This run uses the IHP SG13G2 PDK with a modified .lib file. The gates' delay, capacitance and power values were changed, so the results differ from those of the original IHP SG13G2. The other PDK files (.lef, .gds, wire RC) are unchanged.

===== config.mk =====
export PLATFORM = ihp-sg13g2
export DESIGN_NAME = fsmc_wb_bridge
export DESIGN_NICKNAME = d
export VERILOG_FILES = /design/src/rtl/fsmc_wb_pkg.sv /design/src/rtl/fsmc_sync.sv /design/src/rtl/fsmc_wb_bridge.sv
export SDC_FILE = /design/constraint.sdc
export NUM_CORES = 1
export LEC_CHECK = 0
export ABC_AREA = 1
export BUFFER_PORTS_ARGS = -buffer_cell sg13g2_buf_4
export CORE_ASPECT_RATIO = 1.4
export CORE_MARGIN = 20
export CORE_UTILIZATION = 35
export DETAILED_ROUTE_END_ITERATION = 10
export LIB_FILES = /design/modified/sg13g2_stdcell_typ_1p20V_25C.lib
export PLACE_DENSITY = 0.63
export SLEW_MARGIN = 20
export SYNTH_ARGS = -nofsm -noshare
export SYNTH_HDL_FRONTEND = slang
export SYNTH_SLANG_ARGS = --single-unit

===== constraint.sdc =====
create_clock -name clk -period 2.46 [get_ports clk]
set_input_delay 0.123 -clock clk [delete_from_list [all_inputs] [get_ports clk]]
set_output_delay 0.123 -clock clk [all_outputs]
set_load 0.02 [all_outputs]

===== src/rtl/fsmc_wb_pkg.sv =====
// Shared types and constants for the FSMC to Wishbone bridge.
// State encoding, byte-lane selects and the abort read pattern.
package fsmc_wb_pkg;

  typedef enum logic [1:0] {
    S_IDLE,
    S_REQ,
    S_DONE,
    S_ABORT
  } state_e;

  localparam logic [3:0]  SEL_LO    = 4'b0011;
  localparam logic [3:0]  SEL_HI    = 4'b1100;
  localparam logic [15:0] ABORT_PAT = 16'hDEAD;

endpackage


===== src/rtl/fsmc_sync.sv =====
// N-bit multi-stage synchronizer bank for asynchronous active-low strobes.
// All flops reset to 1 so strobes read as deasserted.
module fsmc_sync #(
  parameter int N      = 5,
  parameter int STAGES = 2
) (
  input  logic         clk,
  input  logic         rst_n,
  input  logic [N-1:0] d_i,
  output logic [N-1:0] q_o
);

  logic [N-1:0] stg_q [STAGES];

  always_ff @(posedge clk or negedge rst_n) begin
    if (!rst_n) begin
      for (int i = 0; i < STAGES; i++) stg_q[i] <= '1;
    end else begin
      stg_q[0] <= d_i;
      for (int i = 1; i < STAGES; i++) stg_q[i] <= stg_q[i-1];
    end
  end

  assign q_o = stg_q[STAGES-1];

endmodule


===== src/rtl/fsmc_wb_bridge.sv =====
// FSMC async SRAM-style slave to Wishbone classic master bridge.
// Optional ack timeout/abort enabled by defining FSMC_WB_TIMEOUT_EN.
module fsmc_wb_bridge
  import fsmc_wb_pkg::*;
#(
  parameter int                 FSMC_AW        = 16,
  parameter int                 WB_AW          = 32,
  parameter logic [WB_AW-1:0]   ADR_BASE       = '0,
  parameter int                 SYNC_STAGES    = 2,
  parameter int                 TIMEOUT_CYCLES = 255
) (
  input  logic               clk,
  input  logic               rst_n,
  input  logic [FSMC_AW-1:0] fsmc_adr,
  input  logic [15:0]        fsmc_dat_i,
  output logic [15:0]        fsmc_dat_o,
  output logic               fsmc_dat_oe,
  input  logic               fsmc_ce_n,
  input  logic               fsmc_we_n,
  input  logic               fsmc_oe_n,
  input  logic               fsmc_ub_n,
  input  logic               fsmc_lb_n,
  output logic               fsmc_nwait,
  output logic [WB_AW-1:0]   wb_adr_o,
  output logic [31:0]        wb_dat_o,
  input  logic [31:0]        wb_dat_i,
  output logic [3:0]         wb_sel_o,
  output logic               wb_cyc_o,
  output logic               wb_stb_o,
  output logic               wb_we_o,
  input  logic               wb_ack_i,
  output logic               err_o,
  input  logic               err_clr_i
);

  logic ce_s, we_s, oe_s, ub_s, lb_s;

  fsmc_sync #(
    .N      (5),
    .STAGES (SYNC_STAGES)
  ) u_sync (
    .clk   (clk),
    .rst_n (rst_n),
    .d_i   ({fsmc_ce_n, fsmc_we_n, fsmc_oe_n, fsmc_ub_n, fsmc_lb_n}),
    .q_o   ({ce_s, we_s, oe_s, ub_s, lb_s})
  );

  state_e            state_q;
  logic              cyc_q, we_q, rd_q, hi_q;
  logic [3:0]        sel_q;
  logic [WB_AW-1:0]  adr_q;
  logic [31:0]       wdat_q;
  logic [15:0]       rdat_q;

  logic start_d, hi_d;
  // exactly one of we/oe, at least one lane
  assign start_d = !ce_s && (we_s ^ oe_s) && !(ub_s && lb_s);
  assign hi_d    = !ub_s && lb_s;

`ifdef FSMC_WB_TIMEOUT_EN
  localparam int TW = $clog2(TIMEOUT_CYCLES + 1);
  logic [TW-1:0] tmo_q;
  logic          tmo_hit;
  logic          err_q;
  assign tmo_hit = (state_q == S_REQ) && !wb_ack_i &&
                   (tmo_q == TW'(TIMEOUT_CYCLES - 1));
`endif

  always_ff @(posedge clk or negedge rst_n) begin
    if (!rst_n) begin
      state_q <= S_IDLE;
      cyc_q   <= 1'b0;
      we_q    <= 1'b0;
      rd_q    <= 1'b0;
      hi_q    <= 1'b0;
      sel_q   <= '0;
      adr_q   <= '0;
      wdat_q  <= '0;
      rdat_q  <= '0;
`ifdef FSMC_WB_TIMEOUT_EN
      tmo_q   <= '0;
`endif
    end else begin
      unique case (state_q)
        S_IDLE: begin
          if (start_d) begin
            state_q <= S_REQ;
            cyc_q   <= 1'b1;
            we_q    <= !we_s;
            rd_q    <= we_s;
            hi_q    <= hi_d;
            sel_q   <= hi_d ? SEL_HI : SEL_LO;
            adr_q   <= ADR_BASE + WB_AW'(fsmc_adr);
            if (!we_s) wdat_q <= hi_d ? {fsmc_dat_i, 16'h0} : {16'h0, fsmc_dat_i};
            else       wdat_q <= '0;
`ifdef FSMC_WB_TIMEOUT_EN
            tmo_q   <= '0;
`endif
          end
        end
        S_REQ: begin
          if (wb_ack_i) begin
            state_q <= S_DONE;
            cyc_q   <= 1'b0;
            we_q    <= 1'b0;
            if (rd_q) rdat_q <= hi_q ? wb_dat_i[31:16] : wb_dat_i[15:0];
`ifdef FSMC_WB_TIMEOUT_EN
          end else if (tmo_hit) begin
            state_q <= S_ABORT;
            cyc_q   <= 1'b0;
            we_q    <= 1'b0;
            if (rd_q) rdat_q <= ABORT_PAT;
          end else begin
            tmo_q   <= tmo_q + 1'b1;
`endif
          end
        end
        S_DONE, S_ABORT: begin
          if (ce_s) state_q <= S_IDLE;
        end
        default: state_q <= S_IDLE;
      endcase
    end
  end

`ifdef FSMC_WB_TIMEOUT_EN
  always_ff @(posedge clk or negedge rst_n) begin
    if (!rst_n)         err_q <= 1'b0;
    else if (err_clr_i) err_q <= 1'b0;
    else if (tmo_hit)   err_q <= 1'b1;
  end
  assign err_o = err_q;
`else
  logic unused_err_clr;
  assign unused_err_clr = err_clr_i;
  assign err_o = 1'b0;
`endif

  assign wb_cyc_o    = cyc_q;
  assign wb_stb_o    = cyc_q;
  assign wb_we_o     = we_q;
  assign wb_sel_o    = sel_q;
  assign wb_adr_o    = adr_q;
  assign wb_dat_o    = wdat_q;
  assign fsmc_dat_o  = rdat_q;
  assign fsmc_nwait  = (state_q != S_REQ);
  assign fsmc_dat_oe = ((state_q == S_DONE) || (state_q == S_ABORT)) &&
                       rd_q && !oe_s;

endmodule


===== ihp-sg13g2_excerpts/config.mk =====
# Some lines of ihp-sg13g2/config.mk
# The design's config.mk overrides what is set with ?=.
export DONT_USE_CELLS += \
sg13g2_lgcp_1 \
sg13g2_sighold \
sg13g2_slgcp_1 \
sg13g2_dfrbp_2
export IO_PLACER_V ?= Metal2
export IO_PLACER_H ?= Metal3
export CORE_MARGIN ?= 17.5
export PLACE_DENSITY ?= 0.65
export MIN_ROUTING_LAYER    ?= Metal2
export MAX_ROUTING_LAYER    ?= Metal5

===== ihp-sg13g2_excerpts/tech.lef =====
# Some lines of ihp-sg13g2/lef/sg13g2_tech.lef
LAYER Metal1
  TYPE ROUTING ;
  DIRECTION HORIZONTAL ;
  PITCH 0.42 ;
  WIDTH 0.16 ;
END Metal1
LAYER Metal2
  TYPE ROUTING ;
  DIRECTION VERTICAL ;
  PITCH 0.48 ;
  WIDTH 0.20 ;
END Metal2
LAYER Metal3
  TYPE ROUTING ;
  DIRECTION HORIZONTAL ;
  PITCH 0.42 ;
  WIDTH 0.20 ;
END Metal3
LAYER Metal4
  TYPE ROUTING ;
  DIRECTION VERTICAL ;
  PITCH 0.48 ;
  WIDTH 0.20 ;
END Metal4
LAYER Metal5
  TYPE ROUTING ;
  DIRECTION HORIZONTAL ;
  PITCH 0.42 ;
  WIDTH 0.20 ;
END Metal5
# Some lines of ihp-sg13g2/lef/sg13g2_stdcell.lef
SITE CoreSite
  CLASS CORE ;
  SIZE 0.48 BY 3.78 ;
END CoreSite

===== ihp-sg13g2_excerpts/setRC.tcl =====
# Some lines of ihp-sg13g2/setRC.tcl
# Resistance in kohm and capacitance in pF, per um of wire. Final timing uses extracted values instead.
set_layer_rc -layer Metal2 -resistance 2.53519E-03 -capacitance 1.69121E-04
set_layer_rc -layer Metal3 -resistance 1.54329E-03 -capacitance 1.82832E-04
set_layer_rc -layer Metal4 -resistance 6.31424E-04 -capacitance 1.66454E-04
set_layer_rc -layer Metal5 -resistance 6.84051E-04 -capacitance 8.57431E-05
set_wire_rc -signal -resistance 2.07259E-03 -capacitance 1.73072E-04
set_wire_rc -clock -resistance 2.48603E-03 -capacitance 1.44812E-04

===== ihp-sg13g2_excerpts/modified/cells.lib =====
/* modified .lib: these are not the original PDK's values */
/* An excerpt, not the whole library; the values are the modified ones that the flow read. Cells:
   for some kinds of gate, the type with the most total area after synthesis (run 1). Some cells of
   the worst setup path after layout (run 1) are included. Delay tables are given for some arcs of
   that path, cut to the rows and columns near its slews and loads. The other tables are samples,
   cut to their first index points. Everything else is left out. */
/* /design/modified/sg13g2_stdcell_typ_1p20V_25C.lib (modified) */
library (sg13g2_stdcell_typ_1p20V_25C) {
  delay_model : table_lookup;
  capacitive_load_unit (1,pf);
  leakage_power_unit : "1pW";
  time_unit : "1ns";
  voltage_unit : "1V";
  nom_voltage : 1.2;
  power_lut_template (POWER_7x7ds1) {
    variable_1 : input_transition_time;
    variable_2 : total_output_net_capacitance;
  }
  lu_table_template (TIMING_DELAY_7x7ds1) {
    variable_1 : input_net_transition;
    variable_2 : total_output_net_capacitance;
  }
  power_lut_template (passive_POWER_7x1ds1) {
    variable_1 : input_transition_time;
  }
  cell (sg13g2_buf_1) {
    area : 7.2576;
    pin (X) {
      direction : "output";
      function : "A";
      max_capacitance : 0.3;
      timing () {
        related_pin : "A";
        timing_sense : positive_unate;
        timing_type : combinational;
        cell_rise (TIMING_DELAY_7x7ds1) {
          index_1 ("0.0966, 0.174, 0.3294");
          index_2 ("0.0234, 0.039");
          values ( \
            "0.193996, 0.250738", \
            "0.222013, 0.278646", \
            "0.263515, 0.320042" \
          );
        }
      }
    }
    pin (A) {
      direction : "input";
      capacitance : 0.00158437;
    }
  }
  cell (sg13g2_buf_8) {
    area : 23.5872;
    cell_leakage_power : 602.64;
    pin (X) {
      direction : "output";
      function : "A";
      max_capacitance : 2.4;
    }
    pin (A) {
      direction : "input";
      capacitance : 0.00599605;
    }
  }
  cell (sg13g2_dfrbpq_1) {
    area : 48.9888;
    cell_leakage_power : 306.31;
    pin (Q) {
      direction : "output";
      function : "IQ";
      max_capacitance : 0.3;
      timing () {
        related_pin : "CLK";
        timing_sense : non_unate;
        timing_type : rising_edge;
        cell_fall (TIMING_DELAY_7x7ds1) {
          index_1 ("0.0186, 0.0966");
          index_2 ("0.001, 0.0234");
          values ( \
            "0.129599, 0.175659", \
            "0.161191, 0.207357" \
          );
        }
      }
    }
    pin (CLK) {
      direction : "input";
      capacitance : 0.00196647;
      internal_power () {
        rise_power (passive_POWER_7x1ds1) {
          index_1 ("0.0186, 0.0966, 0.174");
          values ( \
            "0.0100526, 0.00970106, 0.00972508" \
          );
        }
      }
    }
    pin (D) {
      direction : "input";
      capacitance : 0.00100793;
    }
    pin (RESET_B) {
      direction : "input";
      capacitance : 0.00361153;
    }
    ff (IQ,IQN) {
      clear : "RESET_B'";
      clocked_on : "CLK";
      next_state : "D";
    }
  }
  cell (sg13g2_inv_1) {
    area : 5.4432;
    cell_leakage_power : 61.1131;
    pin (Y) {
      direction : "output";
      function : "!(A)";
      max_capacitance : 0.3;
      timing () {
        related_pin : "A";
        timing_sense : negative_unate;
        timing_type : combinational;
        cell_rise (TIMING_DELAY_7x7ds1) {
          index_1 ("0.0186, 0.0966");
          index_2 ("0.001, 0.0234");
          values ( \
            "0.0226212, 0.0933866", \
            "0.0438167, 0.140117" \
          );
        }
      }
    }
    pin (A) {
      direction : "input";
      capacitance : 0.00246601;
    }
  }
  cell (sg13g2_nand2_1) {
    area : 7.2576;
    cell_leakage_power : 79.6207;
    pin (Y) {
      direction : "output";
      function : "!(A*B)";
      max_capacitance : 0.3;
      timing () {
        related_pin : "A";
        timing_sense : negative_unate;
        timing_type : combinational;
        cell_rise (TIMING_DELAY_7x7ds1) {
          index_1 ("0.0186, 0.0966");
          index_2 ("0.001, 0.0234");
          values ( \
            "0.0229452, 0.0877289", \
            "0.0441427, 0.130808" \
          );
        }
      }
      internal_power () {
        related_pin : "B";
        rise_power (POWER_7x7ds1) {
          index_1 ("0.0186, 0.0966, 0.174");
          index_2 ("0.001, 0.0234");
          values ( \
            "0.00184142, 0.0019807", \
            "0.00169741, 0.0018522", \
            "0.00180724, 0.00179398" \
          );
        }
      }
    }
    pin (A) {
      direction : "input";
      capacitance : 0.00230874;
    }
    pin (B) {
      direction : "input";
      capacitance : 0.0023825;
    }
  }
  cell (sg13g2_nand3_1) {
    area : 9.072;
    pin (Y) {
      direction : "output";
      function : "!(A*B*C)";
      max_capacitance : 0.3;
      timing () {
        related_pin : "C";
        timing_sense : negative_unate;
        timing_type : combinational;
        cell_fall (TIMING_DELAY_7x7ds1) {
          index_1 ("0.0966, 0.174");
          index_2 ("0.001, 0.0234, 0.039");
          values ( \
            "0.0837218, 0.226001, 0.320363", \
            "0.100888, 0.252685, 0.34829" \
          );
        }
      }
    }
    pin (A) {
      direction : "input";
      capacitance : 0.00230382;
    }
    pin (B) {
      direction : "input";
      capacitance : 0.00240759;
    }
    pin (C) {
      direction : "input";
      capacitance : 0.00238334;
    }
  }
  cell (sg13g2_nor2_1) {
    area : 7.2576;
    cell_leakage_power : 39.8033;
    pin (Y) {
      direction : "output";
      function : "!(A+B)";
      max_capacitance : 0.3;
    }
    pin (A) {
      direction : "input";
      capacitance : 0.00279743;
    }
    pin (B) {
      direction : "input";
      capacitance : 0.00268554;
    }
  }
  cell (sg13g2_nor2_2) {
    area : 10.8864;
    pin (Y) {
      direction : "output";
      function : "!(A+B)";
      max_capacitance : 0.3;
      timing () {
        related_pin : "A";
        timing_sense : negative_unate;
        timing_type : combinational;
        cell_rise (TIMING_DELAY_7x7ds1) {
          index_1 ("0.0186, 0.0966");
          index_2 ("0.001, 0.0234, 0.039");
          values ( \
            "0.0397885, 0.107265, 0.153076", \
            "0.0633554, 0.138267, 0.184882" \
          );
        }
      }
    }
    pin (A) {
      direction : "input";
      capacitance : 0.00533905;
    }
    pin (B) {
      direction : "input";
      capacitance : 0.00515597;
    }
  }
  cell (sg13g2_o21ai_1) {
    area : 9.072;
    cell_leakage_power : 87.3816;
    pin (Y) {
      direction : "output";
      function : "!((A1+A2)*B1)";
      max_capacitance : 0.3;
      timing () {
        related_pin : "A1";
        timing_sense : negative_unate;
        timing_type : combinational;
        cell_rise (TIMING_DELAY_7x7ds1) {
          index_1 ("0.0186, 0.0966, 0.174");
          index_2 ("0.001, 0.0234");
          values ( \
            "0.0688467, 0.230336", \
            "0.0982087, 0.263713", \
            "0.117301, 0.292278" \
          );
        }
      }
      internal_power () {
        related_pin : "B1";
        rise_power (POWER_7x7ds1) {
          index_1 ("0.0186, 0.0966");
          index_2 ("0.001, 0.0234, 0.039");
          values ( \
            "0.00252016, 0.0032844, 0.00327306", \
            "0.00229194, 0.00293317, 0.00299116" \
          );
        }
      }
    }
    pin (A1) {
      direction : "input";
      capacitance : 0.00333783;
    }
    pin (A2) {
      direction : "input";
      capacitance : 0.00330719;
    }
    pin (B1) {
      direction : "input";
      capacitance : 0.00317753;
    }
  }
  cell (sg13g2_tielo) {
    area : 7.2576;
    cell_leakage_power : 29.5025;
    pin (L_LO) {
      direction : "output";
      function : "0";
    }
  }
  cell (sg13g2_xnor2_1) {
    area : 14.5152;
    cell_leakage_power : 112.965;
    pin (Y) {
      direction : "output";
      function : "!(A^B)";
      max_capacitance : 0.3;
      timing () {
        related_pin : "A";
        timing_sense : non_unate;
        timing_type : combinational;
        cell_rise (TIMING_DELAY_7x7ds1) {
          index_1 ("0.0186, 0.0966");
          index_2 ("0.001, 0.0234, 0.039");
          values ( \
            "0.0527642, 0.180823, 0.268057", \
            "0.0794797, 0.212026, 0.299613" \
          );
        }
      }
    }
    pin (A) {
      direction : "input";
      capacitance : 0.00539692;
    }
    pin (B) {
      direction : "input";
      capacitance : 0.00488478;
    }
  }
}

# results with the modified .lib
Word level (Yosys, flattened, before mapping)
Index checks and enable logic that the tools add are counted.
{ "op_classes": {"eq_ne": 7, "muxes": 13, "bitwise_logic": 1, "reduce_logical": 19} }
{ "ops": {"columns": ["op", "n"], "rows": [
  ["$mux W32", 2],
  ["$mux W16", 1],
  ["$reduce_and A3 Y1", 3],
  ["$logic_and A1 B1 Y1", 6],
  ["$mux W2", 3],
  ["$pmux W2 S3", 1],
  ["$logic_not A1 Y1", 5],
  ["$eq A2 B2 Y1 const B", 2],
  ["$mux W4", 1],
  ["$ne A2 B1 Y1 const B", 2],
  ["$ne A2 B2 Y1 const B", 2],
  ["$pmux W1 S2", 2],
  ["$mux W1", 3],
  ["$eq A2 B1 Y1 const B", 1],
  ["$logic_not A2 Y1", 1],
  ["$reduce_and A2 Y1", 1],
  ["$reduce_bool A2 Y1", 1],
  ["$reduce_or A2 Y1", 1],
  ["$logic_or A1 B1 Y1", 1],
  ["$xor A1 B1 Y1", 1]
]} }
{ "totals": {"ff_bits": 84} }

Logic depth before layout (Yosys ltp)
Gate-level depths: netlist (run 1).
{ "logic_depth": {"depth_word": 5, "ltp_mapped": 7} }

Cells and area by module
A second synthesis (run 1) with hierarchy kept.
{ "unflattened": {"hier_cells": 475, "hier_area_um2": 7246.7} }
{ "by_module_without_submodules": {"columns": ["module", "n_inst", "cells_each", "area_per_inst_um2", "seq_area_each_um2"], "rows": [
  ["fsmc_wb_bridge", 1, 450, 6648.0, 3478.2],
  ["fsmc_sync", 1, 25, 598.8, 489.9]
]} }

Worst setup path after synthesis (run 1)
No wires, ideal clock.
{ "synth_path": {"path_kind": "reg-to-reg", "start": "reg u_sync.stg_q (netlist bit u_sync.q_o[3])", "end": "reg adr_q[0] (netlist: wb_adr_o[0])", "setup_ns": 0.098, "arrival_time_ns": 0.729, "required_ns": 2.362, "setup_slack_ns": 1.633, "path_stages_with_launch": 7, "path_buffers": 2, "cell_sequence": "dfrbpq_1 > buf_8 > xnor2_1 > nor2_2 > buf_8 > nand3_1 > nand2_1"} }
{ "synth_via": {"elab_chain_len": 4} }
{ "synth_rtl": {"columns": ["element", "line_no", "text"], "rows": [
  ["start, declared", "fsmc_sync.sv:13", "logic [N-1:0] stg_q [STAGES];"],
  ["$xor A1 B1 Y1", "fsmc_wb_bridge.sv:57", "assign start_d = !ce_s && (we_s ^ oe_s) && !(ub_s && lb_s);"],
  ["$logic_and A1 B1 Y1 (2 in a row)", "fsmc_wb_bridge.sv:57", null],
  ["$reduce_and A2 Y1 (no source line)", null, null],
  ["end signal, assigned", "fsmc_wb_bridge.sv:93", "adr_q <= ADR_BASE + WB_AW'(fsmc_adr);"],
  ["end, declared", "fsmc_wb_bridge.sv:51", "logic [WB_AW-1:0] adr_q;"]
]} }
Every way passes these cells.
A chain may end at the register's enable or synchronous reset.

Final worst setup path (run 1)
{ "layout_path": {"start": "reg state_q[0]", "end": "reg adr_q[9] (netlist: wb_adr_o[9])"} }
{ "layout_via": {"elab_chain_len": 2} }
{ "layout_rtl": {"columns": ["element", "line_no", "text"], "rows": [
  ["start, declared", "fsmc_wb_bridge.sv:48", "state_e state_q;"],
  ["start signal, assigned", "fsmc_wb_bridge.sv:71", "state_q <= S_IDLE;"],
  ["start signal, assigned", "fsmc_wb_bridge.sv:87", "state_q <= S_REQ;"],
  ["start signal, assigned", "fsmc_wb_bridge.sv:103", "state_q <= S_DONE;"],
  ["$logic_not A2 Y1", "fsmc_wb_bridge.sv:84", "unique case (state_q)"],
  ["$reduce_and A2 Y1 (no source line)", null, null]
]} }
Every way passes these cells.

Cells and area after synthesis (run 1), for the excerpt's cell types
{ "synth_cell_usage": {"columns": ["cell", "n", "area_um2"], "rows": [
  ["dfrbpq_1", 81, 3968.1],
  ["nand2_1", 159, 1154.0],
  ["nand3_1", 52, 471.7],
  ["o21ai_1", 34, 308.4],
  ["inv_1", 44, 239.5],
  ["nor2_1", 33, 239.5],
  ["buf_8", 9, 212.3],
  ["buf_1", 23, 166.9],
  ["nor2_2", 4, 43.5],
  ["xnor2_1", 1, 14.5],
  ["tielo", 1, 7.3],
  ["types not in the excerpt (8)", 24, 259.5],
  ["all cells", 465, 7085.2]
]} }

Cell delays on the worst setup path of the routed design (run 1)
Loads are pin plus wire capacitance. Wire resistance can move a delay away from a plain table lookup.
{ "layout_path_start": {"path_kind": "reg-to-reg", "launch_clock_arrival_ns": 0.3388} }
{ "layout_arcs": {"columns": ["cell", "arc", "edge_in_out", "wire_delay_in_ns", "in_slew_ns", "output_load_pF", "cell_delay_ns"], "rows": [
  ["dfrbpq_1", "CLK->Q", "rise->fall", 0.0000, 0.0354, 0.0155, 0.1661],
  ["nor2_2", "A->Y", "fall->rise", 0.0002, 0.0467, 0.0221, 0.1141],
  ["buf_1", "A->X", "rise->rise", 0.0004, 0.1092, 0.0237, 0.1994],
  ["buf_1", "A->X", "rise->rise", 0.0004, 0.1340, 0.0260, 0.2167],
  ["buf_1", "A->X", "rise->rise", 0.0005, 0.1462, 0.0319, 0.2425],
  ["buf_1", "A->X", "rise->rise", 0.0005, 0.1767, 0.0306, 0.2486],
  ["nand3_1", "C->Y", "rise->fall", 0.0003, 0.1703, 0.0036, 0.1176],
  ["nand2_1", "A->Y", "fall->rise", 0.0000, 0.0780, 0.0061, 0.0576]
]} }
{ "layout_capture": {"arrival_time_ns": 1.7038, "required_ns": 2.7005, "setup_slack_ns": 0.9968} }

# results with the modified .lib
==> impl_metrics.py, run 1 <==
metrics = {
    "sta": {
        "fin_setup_tns_ns": 0,
        "post-route-period-util": 0.595,
        "final_max_slew_viol_count": 0,
        "max_clock_freq_mhz": 683,
        "hold_viol_final": 0,
        "clock_skew_ns": 0.00445,
        "rsz0062_at_grt": "no",
        "worst-slew-pin-transition_ns": 0.208,
        "drv_fanout": 1,
        "period_minus_slack_ns": 1.46,
        "maxSlewHeadroom": 0.917,
        "finalSetupViolCount": 0,
        "setup_ws_ns": 0.997,
    },
    "worst_hold_path": {
        "min_path_type": "primary input to flip-flop",
        "hold_depth": 3,
        "hold_path.startpoint": "wb_ack_i",
        "hold_path_end": "state_q[1]",
    },
    "clock_tree": {
        "cts-resized-gates": 0,
        "clk_latency_ns": 0.34,
        "hold_buffers": 21,
        "clockBufferDepth": 2,
        "tritoncts": "built",
        "htreeDepth": 4,
        "cts_root_buf": "buf_8",
        "cts.sinks": 81,
        "postCtsSetupBuffers": 0,
        "clkTransAtPathRegs_ns": 0.04,
        "numCtsBuffers": 17,
    },
    "logic_synthesis": {
        "yosys.area_share.simple": 0.276,
        "synth_compound_area_frac": 0.0435,
        "synth_comb_area_leader": "simple AND/OR/NAND/NOR gates",
        "yosysUniqueCellTypes": 19,
        "synth_cells": 465,
        "synth_warnings": 1,
        "post_synth.cell_area_avg_um2": 15.2,
        "syn_area_um2": 7090,
        "ys_ff_latch": 81,
        "seq_area_frac_synth": 0.560,
        "synth-xor-area-share": 0.00410,
        "synthFlopType": "dfrbpq_1",
        "synth_mux_area_frac": 0,
    },
    "floorplan": {
        "ios": 163,
        "die_area_um2": 33400,
        "tapCellCount": 0,
        "start_util": 0.363,
        "floorplan.rows": 43,
        "die_w_um": 160,
        "die_h_um": 208,
        "core-area_um2": 19500,
    },
    "run_status": {
        "violations": "fanout limit",
        "outcome": "complete, but fails checks",
    },
    "global_routing": {
        "grt_antenna_before_repair": 0,
        "grt.total_usage": 0.0686,
        "grt_pass1_vias": 3814,
        "grt_max_degree": 17,
        "grt_pass1_wl_um": 25300,
        "grt_overflow_total": 0,
    },
    "worst_setup_path": {
        "startpoint": "state_q[0]",
        "worstPathArrival_ns": 1.70,
        "reg2reg_from": "state_q[0]",
        "worst-path-max-fanout": 8,
        "crit_path_end_kind": "flip-flop",
        "startpoint_type": "flip-flop",
        "cp.required_ns": 2.70,
        "critical_path_class": "flip-flop to flip-flop",
        "reg2reg_slack_ns": 1.0,
        "r2r_cells": 7,
        "rr_endpoint": "wb_adr_o[9]",
    },
    "route": {
        "drtIter0Drc": 124,
        "drc": 0,
        "routed_wl_um": 16700,
        "drt_first_pass_iters": 4,
        "wl_metal4_um": 42,
        "viasPerCell": 5.03,
        "top_layer": "Metal4",
        "vias": 3443,
        "drt-metal2-wl_um": 8070,
        "wl_per_cell_um": 24.4,
        "ant_nets": 0,
        "wl_metal3_um": 8570,
    },
    "job": {
        "cap_violations": 0,
    },
    "pwr": {
        "p_leak_nw": 382,
        "powerDensity_nw_per_um2": 548,
        "vdd_ir_drop_max_mv": 6.58,
    },
    "final_layout": {
        "final_cell_mix": "nand2_1 (159), buf_4 (144), dfrbpq_1 (81), buf_1 (53), nand3_1 (52)",
        "final_common_cell": "nand2_1",
        "n_antenna_cell": 0,
        "areaGrowthSynthToFinish_pct": 46.3,
        "layout-drive-gt1-share": 0.266,
        "nets": 744,
    },
    "placed_design": {
        "io_buffers": 144,
        "place_hpwl_um": 13500,
        "gp_congestion": 0.595,
        "dp_slack_ns": 1.02,
    },
}
[how the worst max path moves through the flow]
stage / slack, ns / end
6_report: 1.0 / wb_adr_o[9]
5_1_grt: 0.88 / wb_adr_o[9]
4_1_cts: 1.01 / wb_adr_o[9]
3_5_place_dp: 1.02 / wb_adr_o[9]
3_3_place_gp: 1.03 / wb_adr_o[0]
2_1_floorplan: 1.63 / wb_adr_o[0]
[state kept, by name, indices dropped and copies added, names as in the netlist]
register / cells
wb_adr_o: 16
u_sync.stg_q: 5
wb_we_o: 1
wb_cyc_o: 1
u_sync.q_o: 5
fsmc_dat_o: 16
wb_sel_o: 2
state_q: 2
rd_q: 1
wb_dat_o: 32
[cells in the mapped netlist (2+ instances only)]
| cell | number | area share |
|---|---|---|
| nand2_1 | 159 | 0.16 |
| dfrbpq_1 | 81 | 0.56 |
| nand3_1 | 52 | 0.067 |
| inv_1 | 44 | 0.034 |
| o21ai_1 | 34 | 0.044 |
| nor2_1 | 33 | 0.034 |
| buf_1 | 23 | 0.024 |
| buf_2 | 10 | 0.013 |
| buf_8 | 9 | 0.030 |
| buf_4 | 6 | 0.012 |
| nor2_2 | 4 | 0.0061 |
| nand4_1 | 2 | 0.0031 |
| nor2b_1 | 2 | 0.0026 |
[cells by family after synthesis]
family          count (synthesis)
xor+xnor                        2
other cells                     1
buf+inv                        94
simple gates                  253
flops                          81
compound gates                 34
[worst max-delay path: stages, from the launching register on]
cell and delay (ns):
dfrbpq_1 0.17, nor2_2 0.11, buf_1 0.20, buf_1 0.22
buf_1 0.24, buf_1 0.25, nand3_1 0.12, nand2_1 0.06
[layer usage]
layer,global-route usage,vias to the layer above
Metal5,0,-
Metal3,0.123,18
Metal4,0,0
Metal1,-,1895
Metal2,0.155,1530
[report_power, final]
part           switching (mW)  internal, mW
combinational           0.541         0.827
clock                   0.345          1.83
sequential              0.110          2.03
total                   0.996          4.68
[final cells by class]
class,count,area (um^2)
tie,17,123
timing repair buffer,219,2830
sequential,81,3970
multi-input combinational,289,2300
clock buffer,32,885
fill,1087,9140
inverter,46,258
[metrics by stage]
step                      std cells  utilization  area (um^2)  hold WS (ns)  power, mW
final                           684        0.531        10400        0.0224       5.68
after global routing            684        0.531        10400        0.0182       5.87
after CTS                       683        0.531        10300       0.00690       5.71
after detailed placement        630        0.468         9120         0.154       3.49
after global placement          630        0.468         9120         0.154       3.48
after floorplan                 481            -         7200         0.152       2.68
(Power assumes the default switching activity.)
==> run 2, diff against run 1 <==
Settings changed: PLACE_DENSITY 0.63 to 0.65.
Clock period 2.46 ns to 1.2 ns, I/O delays scaled along.
# results with the modified .lib
==> run 2 against run 1 <==
  * The flow still finishes with violations (fanout limit)
  * Cell count up 7.5%
  * Combinational power up 120%
  * Critical path depth unchanged
  * Flip-flop and latch count unchanged
  * Sequential power up 100%
  * Setup slack worse by 0.93 ns
  * Wire length up 6.8%
  * Clock power up 110%
  * Critical path type is now primary input to flip-flop
  * Critical endpoint is now fsmc_dat_o[4]
  * Highest routed layer is now Metal5
==> impl_metrics.py, run 2 (synthesis gave the netlist of run 1 again) <==
metrics = {
    "sta": {
        "hold_viol_final": 0,
        "final_max_slew_viol_count": 0,
        "post-route-period-util": 0.943,
        "fin_setup_tns_ns": 0,
        "drv_fanout": 1,
        "period_minus_slack_ns": 1.13,
        "clock_skew_ns": 0.00264,
        "worst-slew-pin-transition_ns": 0.251,
        "max_clock_freq_mhz": 884,
        "finalSetupViolCount": 0,
        "maxSlewHeadroom": 0.900,
        "rsz0062_at_grt": "no",
    },
    "pwr": {
        "combPwrFrac": 0.253,
        "p_sw_mw": 2.06,
        "powerDensity_nw_per_um2": 1060,
        "p_sw_frac": 0.174,
        "p_leak_nw": 371,
        "power_frac_seq": 0.370,
        "p_int_mw": 9.77,
        "vdd_ir_drop_max_mv": 63.9,
        "clkPwrFrac": 0.377,
    },
    "worst_setup_path": {
        "cp.required_ns": 1.43,
        "worst-path-max-fanout": 1,
        "reg2reg_slack_ns": 0.10,
        "cp_cell_sequence": "dlygate4sd3_1 > buf_4 > nand2_1 > o21ai_1 > dlygate4sd3_1 > nand2_1 > o21ai_1",
        "worstPathArrival_ns": 1.36,
        "reg2reg_from": "wb_sel_o[2]",
        "cp_slowest_stage_delay_ns": 0.49,
        "slowest_stage": "dlygate4sd3_1",
        "rr_endpoint": "fsmc_dat_o[4]",
        "startpoint_type": "primary input",
        "critical_path_class": "primary input to flip-flop",
        "r2r_cells": 6,
        "crit_path_end_kind": "flip-flop",
    },
    "global_routing": {
        "grt_overflow_total": 0,
        "use_metal3": 0.121,
        "grt_antenna_before_repair": 0,
        "grt_max_degree": 17,
        "grtUsagemetal4": 0,
        "grt_pass1_wl_um": 26900,
        "busiest_layer": "Metal2",
        "gr-usage-metal2": 0.176,
        "grt.total_usage": 0.0726,
        "grt_pass1_vias": 3899,
    },
    "route": {
        "ant_nets": 0,
        "drtIter0Drc": 126,
        "drc": 0,
        "routed_wl_um": 17800,
        "wl_per_cell_um": 24.2,
        "vias": 3647,
        "drt_first_pass_iters": 4,
        "viasPerCell": 4.96,
    },
    "final_layout": {
        "final_common_cell": "nand2_1",
        "seqCellArea_um2": 3970,
        "final_cell_mix": "nand2_1 (159), buf_4 (145), dfrbpq_1 (80), dlygate4sd3_1 (60)",
        "nets": 795,
        "areaGrowthSynthToFinish_pct": 57.0,
        "final_cells": 735,
        "fill_cells": 1052,
        "layout-drive-gt1-share": 0.268,
        "largest_register_ffs": 32,
        "n_antenna_cell": 0,
        "multi_input_area_um2": 2300,
    },
    "floorplan": {
        "die_h_um": 208,
        "die_w_um": 160,
        "tapCellCount": 0,
        "ios": 163,
        "core-area_um2": 19500,
        "floorplan.rows": 43,
        "die_area_um2": 33400,
        "start_util": 0.363,
    },
    "clock_tree": {
        "clockBufferDepth": 2,
        "numCtsBuffers": 17,
        "tritoncts": "built",
        "cts_root_buf": "buf_8",
        "cts.sinks": 81,
        "clkTransAtPathRegs_ns": 0.04,
        "clk_latency_ns": 0.34,
        "htreeDepth": 4,
    },
    "placed_design": {
        "io_buffers": 144,
        "place_hpwl_um": 13700,
        "gp_congestion": 0.595,
        "dp_cells": 641,
    },
    "worst_hold_path": {
        "min_path_type": "primary input to flip-flop",
        "hold_path_end": "fsmc_dat_o[5]",
        "hold_depth": 5,
        "hold_path.startpoint": "wb_dat_i[21]",
    },
    "job": {
        "cap_violations": 0,
    },
    "run_status": {
        "outcome": "complete, but fails checks",
        "violations": "fanout limit",
    },
}
-- run 2: cell types whose count changed in the layout (fill, tap and decap cells not counted), sizes merged --
cell and delta:
buf +13, dlygate4sd3 +38
-- run 2: power groups by stage --
stage	logic [mW]	clock network [mW]	registers, mW
6_report	2.99	4.46	4.38
5_1_grt	3.20	4.62	4.44
4_1_cts	2.99	4.50	4.39
3_5_place_dp	2.78	0	4.41
3_3_place_gp	2.76	0	4.39
2_1_floorplan	0.768	0	4.73
-- run 2: layout make-up --
type,instances,area share
sequential,81,0.357
clock buffer,32,0.0796
multi-input combinational,289,0.206
tie,17,0.0111
inverter,46,0.0232
timing repair buffer,270,0.323
-- run 2: what timing repair did --
| item | 4_1_cts | 5_1_grt |
|---|---|---|
| setup buffers | 0 | 2 |
| gates resized for setup | 0 | 5 |
| endpoints found under the hold margin | 65 | 0 |
| hold buffers | 60 | 0 |
| setup endpoints to repair | 0 | 33 |
-- run 2: worst max-delay path, delay by kind of cell --
kind | cells | cell delay, ns
AND/OR/NAND/NOR | 2 | 0.12
AO/OA/AOI/OAI | 2 | 0.09
buffers and inverters | 3 | 1.09
-- run 2: routing by layer --
metal / vias up / share of wire / wire length [um]
Metal3: 18 / 0.47 / 8370
Metal4: 2 / 0.0031 / 55
Metal2: 1626 / 0.52 / 9350
Metal1: 2001 / - / -
Metal5: - / 0.0027 / 48
-- run 2: worst max-delay path by stage --
stage	slack, ns	end	startpoint
finish	0.07	fsmc_dat_o[4]	wb_dat_i[20]
global route	0.01	fsmc_dat_o[4]	wb_ack_i
CTS	0.03	fsmc_dat_o[4]	wb_sel_o[2]
detailed placement	0.07	wb_dat_o[24]	u_sync.q_o[3]
global placement	0.13	wb_adr_o[8]	u_sync.q_o[3]
floorplan	0.37	wb_adr_o[0]	u_sync.q_o[3]
-- run 2: metrics by stage --
step	utilization	power (mW)	hold slack (ns)	cell area (um^2)	setup WS [ns]
2_1_floorplan	-	5.50	0.106	7200	0.373
3_3_place_gp	0.473	7.15	0.155	9220	0.126
3_5_place_dp	0.473	7.19	0.153	9220	0.0731
4_1_cts	0.568	11.9	0.00144	11100	0.0251
5_1_grt	0.570	12.2	0.00294	11100	0.0101
6_report	0.570	11.8	0.00558	11100	0.0683
==> run 3, diff against run 2 <==
Settings changed: SETUP_SLACK_MARGIN from default to 0.3.
# results with the modified .lib
==> run 3 against run 2 <==
  * The flow still finishes with violations (fanout limit)
  * Via count rose by 2.5%
  * Core utilization rose by 5.1 points
  * Sequential share of layout area fell by 2.8 points
  * Critical path depth fell by 1
  * Maximum frequency rose by 18%
  * Cell count rose by 3.0%
  * Non-clock buffer count rose by 22
  * Die area did not move
  * Combinational power rose by 11%
  * Wire length rose by 4.1%
  * Power rose by 3.1%
  * Largest cell class is now non-clock buffers
==> impl_metrics.py, run 3 (synthesis gave the netlist of run 1 again) <==
metrics = {
    "run_status": {
        "outcome": "complete, but fails checks",
        "violations": "fanout limit",
    },
    "clock_tree": {
        "htreeDepth": 4,
        "tritoncts": "built",
        "clkTransAtPathRegs_ns": 0.04,
        "clk_latency_ns": 0.34,
        "cts.sinks": 81,
        "cts_root_buf": "buf_8",
        "clockBufferDepth": 2,
        "numCtsBuffers": 17,
    },
    "worst_setup_path": {
        "crit_path_end_kind": "flip-flop",
        "cp_slowest_stage_delay_ns": 0.20,
        "path_buf_inv": 2,
        "startpoint_type": "flip-flop",
        "slowest_stage": "buf_8",
        "worst-path-max-fanout": 8,
        "critical_path_class": "flip-flop to flip-flop",
        "cp.required_ns": 1.44,
        "reg2reg_slack_ns": 0.24,
        "cp_cell_sequence": "xor2_1 > nand3_1 > buf_8 > buf_8 > nand2_1 > nand2_1",
        "worstPathArrival_ns": 1.20,
        "cp_top_family": "buffers and inverters",
    },
    "sta": {
        "clock_skew_ns": 0.00242,
        "maxSlewHeadroom": 0.915,
        "worst-slew-pin-transition_ns": 0.214,
        "max_clock_freq_mhz": 1040,
        "drv_fanout": 1,
        "finalSetupViolCount": 0,
        "hold_viol_final": 0,
        "final_max_slew_viol_count": 0,
        "fin_setup_tns_ns": 0,
        "rsz0062_at_grt": "yes",
        "period_minus_slack_ns": 0.957,
        "setup_ws_ns": 0.243,
        "post-route-period-util": 0.798,
    },
    "final_layout": {
        "final_cells": 757,
        "multi_input_area_um2": 2610,
        "nets": 817,
        "n_antenna_cell": 0,
        "seqCellArea_um2": 3980,
        "layout-drive-gt1-share": 0.425,
        "fill_cells": 961,
        "areaGrowthSynthToFinish_pct": 71.0,
        "final_common_cell": "buf_4",
        "largest_register_ffs": 32,
        "final_cell_mix": "buf_4 (144), nand2_2 (83), nand2_1 (76), dfrbpq_1 (73), dlygate4sd3_1 (60)",
        "final_core_util": 0.621,
    },
    "pwr": {
        "totalPowerFinal_mw": 12.2,
        "powerDensity_nw_per_um2": 1010,
        "vdd_ir_drop_max_mv": 22.9,
        "p_leak_nw": 366,
    },
    "floorplan": {
        "core-area_um2": 19500,
        "floorplan.rows": 43,
        "start_util": 0.363,
        "die_h_um": 208,
        "tapCellCount": 0,
        "die_area_um2": 33400,
        "die_w_um": 160,
        "ios": 163,
    },
    "route": {
        "vias": 3739,
        "drc": 0,
        "drtIter0Drc": 133,
        "ant_nets": 0,
        "drt_first_pass_iters": 4,
        "viasPerCell": 4.94,
        "wl_per_cell_um": 24.5,
        "routed_wl_um": 18500,
    },
    "placed_design": {
        "place_hpwl_um": 13700,
        "io_buffers": 144,
        "gp_congestion": 0.595,
        "dp_slack_ns": 0.0731,
        "dp_cells": 641,
    },
    "global_routing": {
        "grt_antenna_before_repair": 0,
        "grtUsagemetal4": 0,
        "use_metal3": 0.122,
        "grt_pass1_wl_um": 27400,
        "grt_overflow_total": 0,
        "grt_max_degree": 17,
        "gr-usage-metal2": 0.181,
        "grt.total_usage": 0.0738,
        "busiest_layer": "Metal2",
        "grt_pass1_vias": 3955,
    },
    "worst_hold_path": {
        "min_path_type": "primary input to flip-flop",
    },
    "job": {
        "cap_violations": 0,
    },
}
==> run 3: worst min-delay path, cell delays in order <==
cell,delay [ns]
buf_4,0.07
nand2_1,0.05
nor2_1,0.04
nand3_1,0.05
nand2_2,0.04
==> run 3: final timing paths <==
kind | start | endpoint | cells past startpoint
max | u_sync.q_o[2] | wb_dat_o[13] | 6
min | fsmc_dat_i[2] | wb_dat_o[2] | 5
max reg2reg | u_sync.q_o[2] | wb_dat_o[13] | 6
min reg2reg | u_sync.stg_q[8] | u_sync.q_o[3] | 0
max in group asynchronous | rst_n | fsmc_dat_o[14] | 2
min in group asynchronous | rst_n | wb_adr_o[5] | 2
==> run 3: metrics by stage <==
stage	hold slack [ns]	instance area, um^2
6_report	0.00616	12100
5_1_grt	0.00594	12100
4_1_cts	0.00122	11500
3_5_place_dp	0.153	9220
3_3_place_gp	0.155	9220
2_1_floorplan	0.106	7200
==> run 3: metal layers <==
layer   part of all wire  wire, um
Metal5                 0         0
Metal3              0.45      8420
Metal2              0.54      9930
Metal4             0.011       197
==> run 3: area by class of cell <==
type                       instances  area share
sequential                        81       0.329
inverter                          46      0.0222
clock buffer                      32      0.0731
timing repair buffer             292       0.350
multi-input combinational        289       0.216
tie                               17      0.0102
==> run 3: timing repair <==
item / CTS / global route
setup buffers: 13 / 11
setup endpoints to repair: 73 / 73
resized for setup: 60 / 108
hold buffers: 60 / 0
endpoints found under the hold margin: 63 / 0
pin swaps: 9 / 19
==> run 3: power by group <==
part / total (mW) / switching (mW) / internal (mW)
Clock: 4.45 / 0.707 / 3.74
Sequential: 4.42 / 0.253 / 4.16
Combinational: 3.33 / 1.19 / 2.14
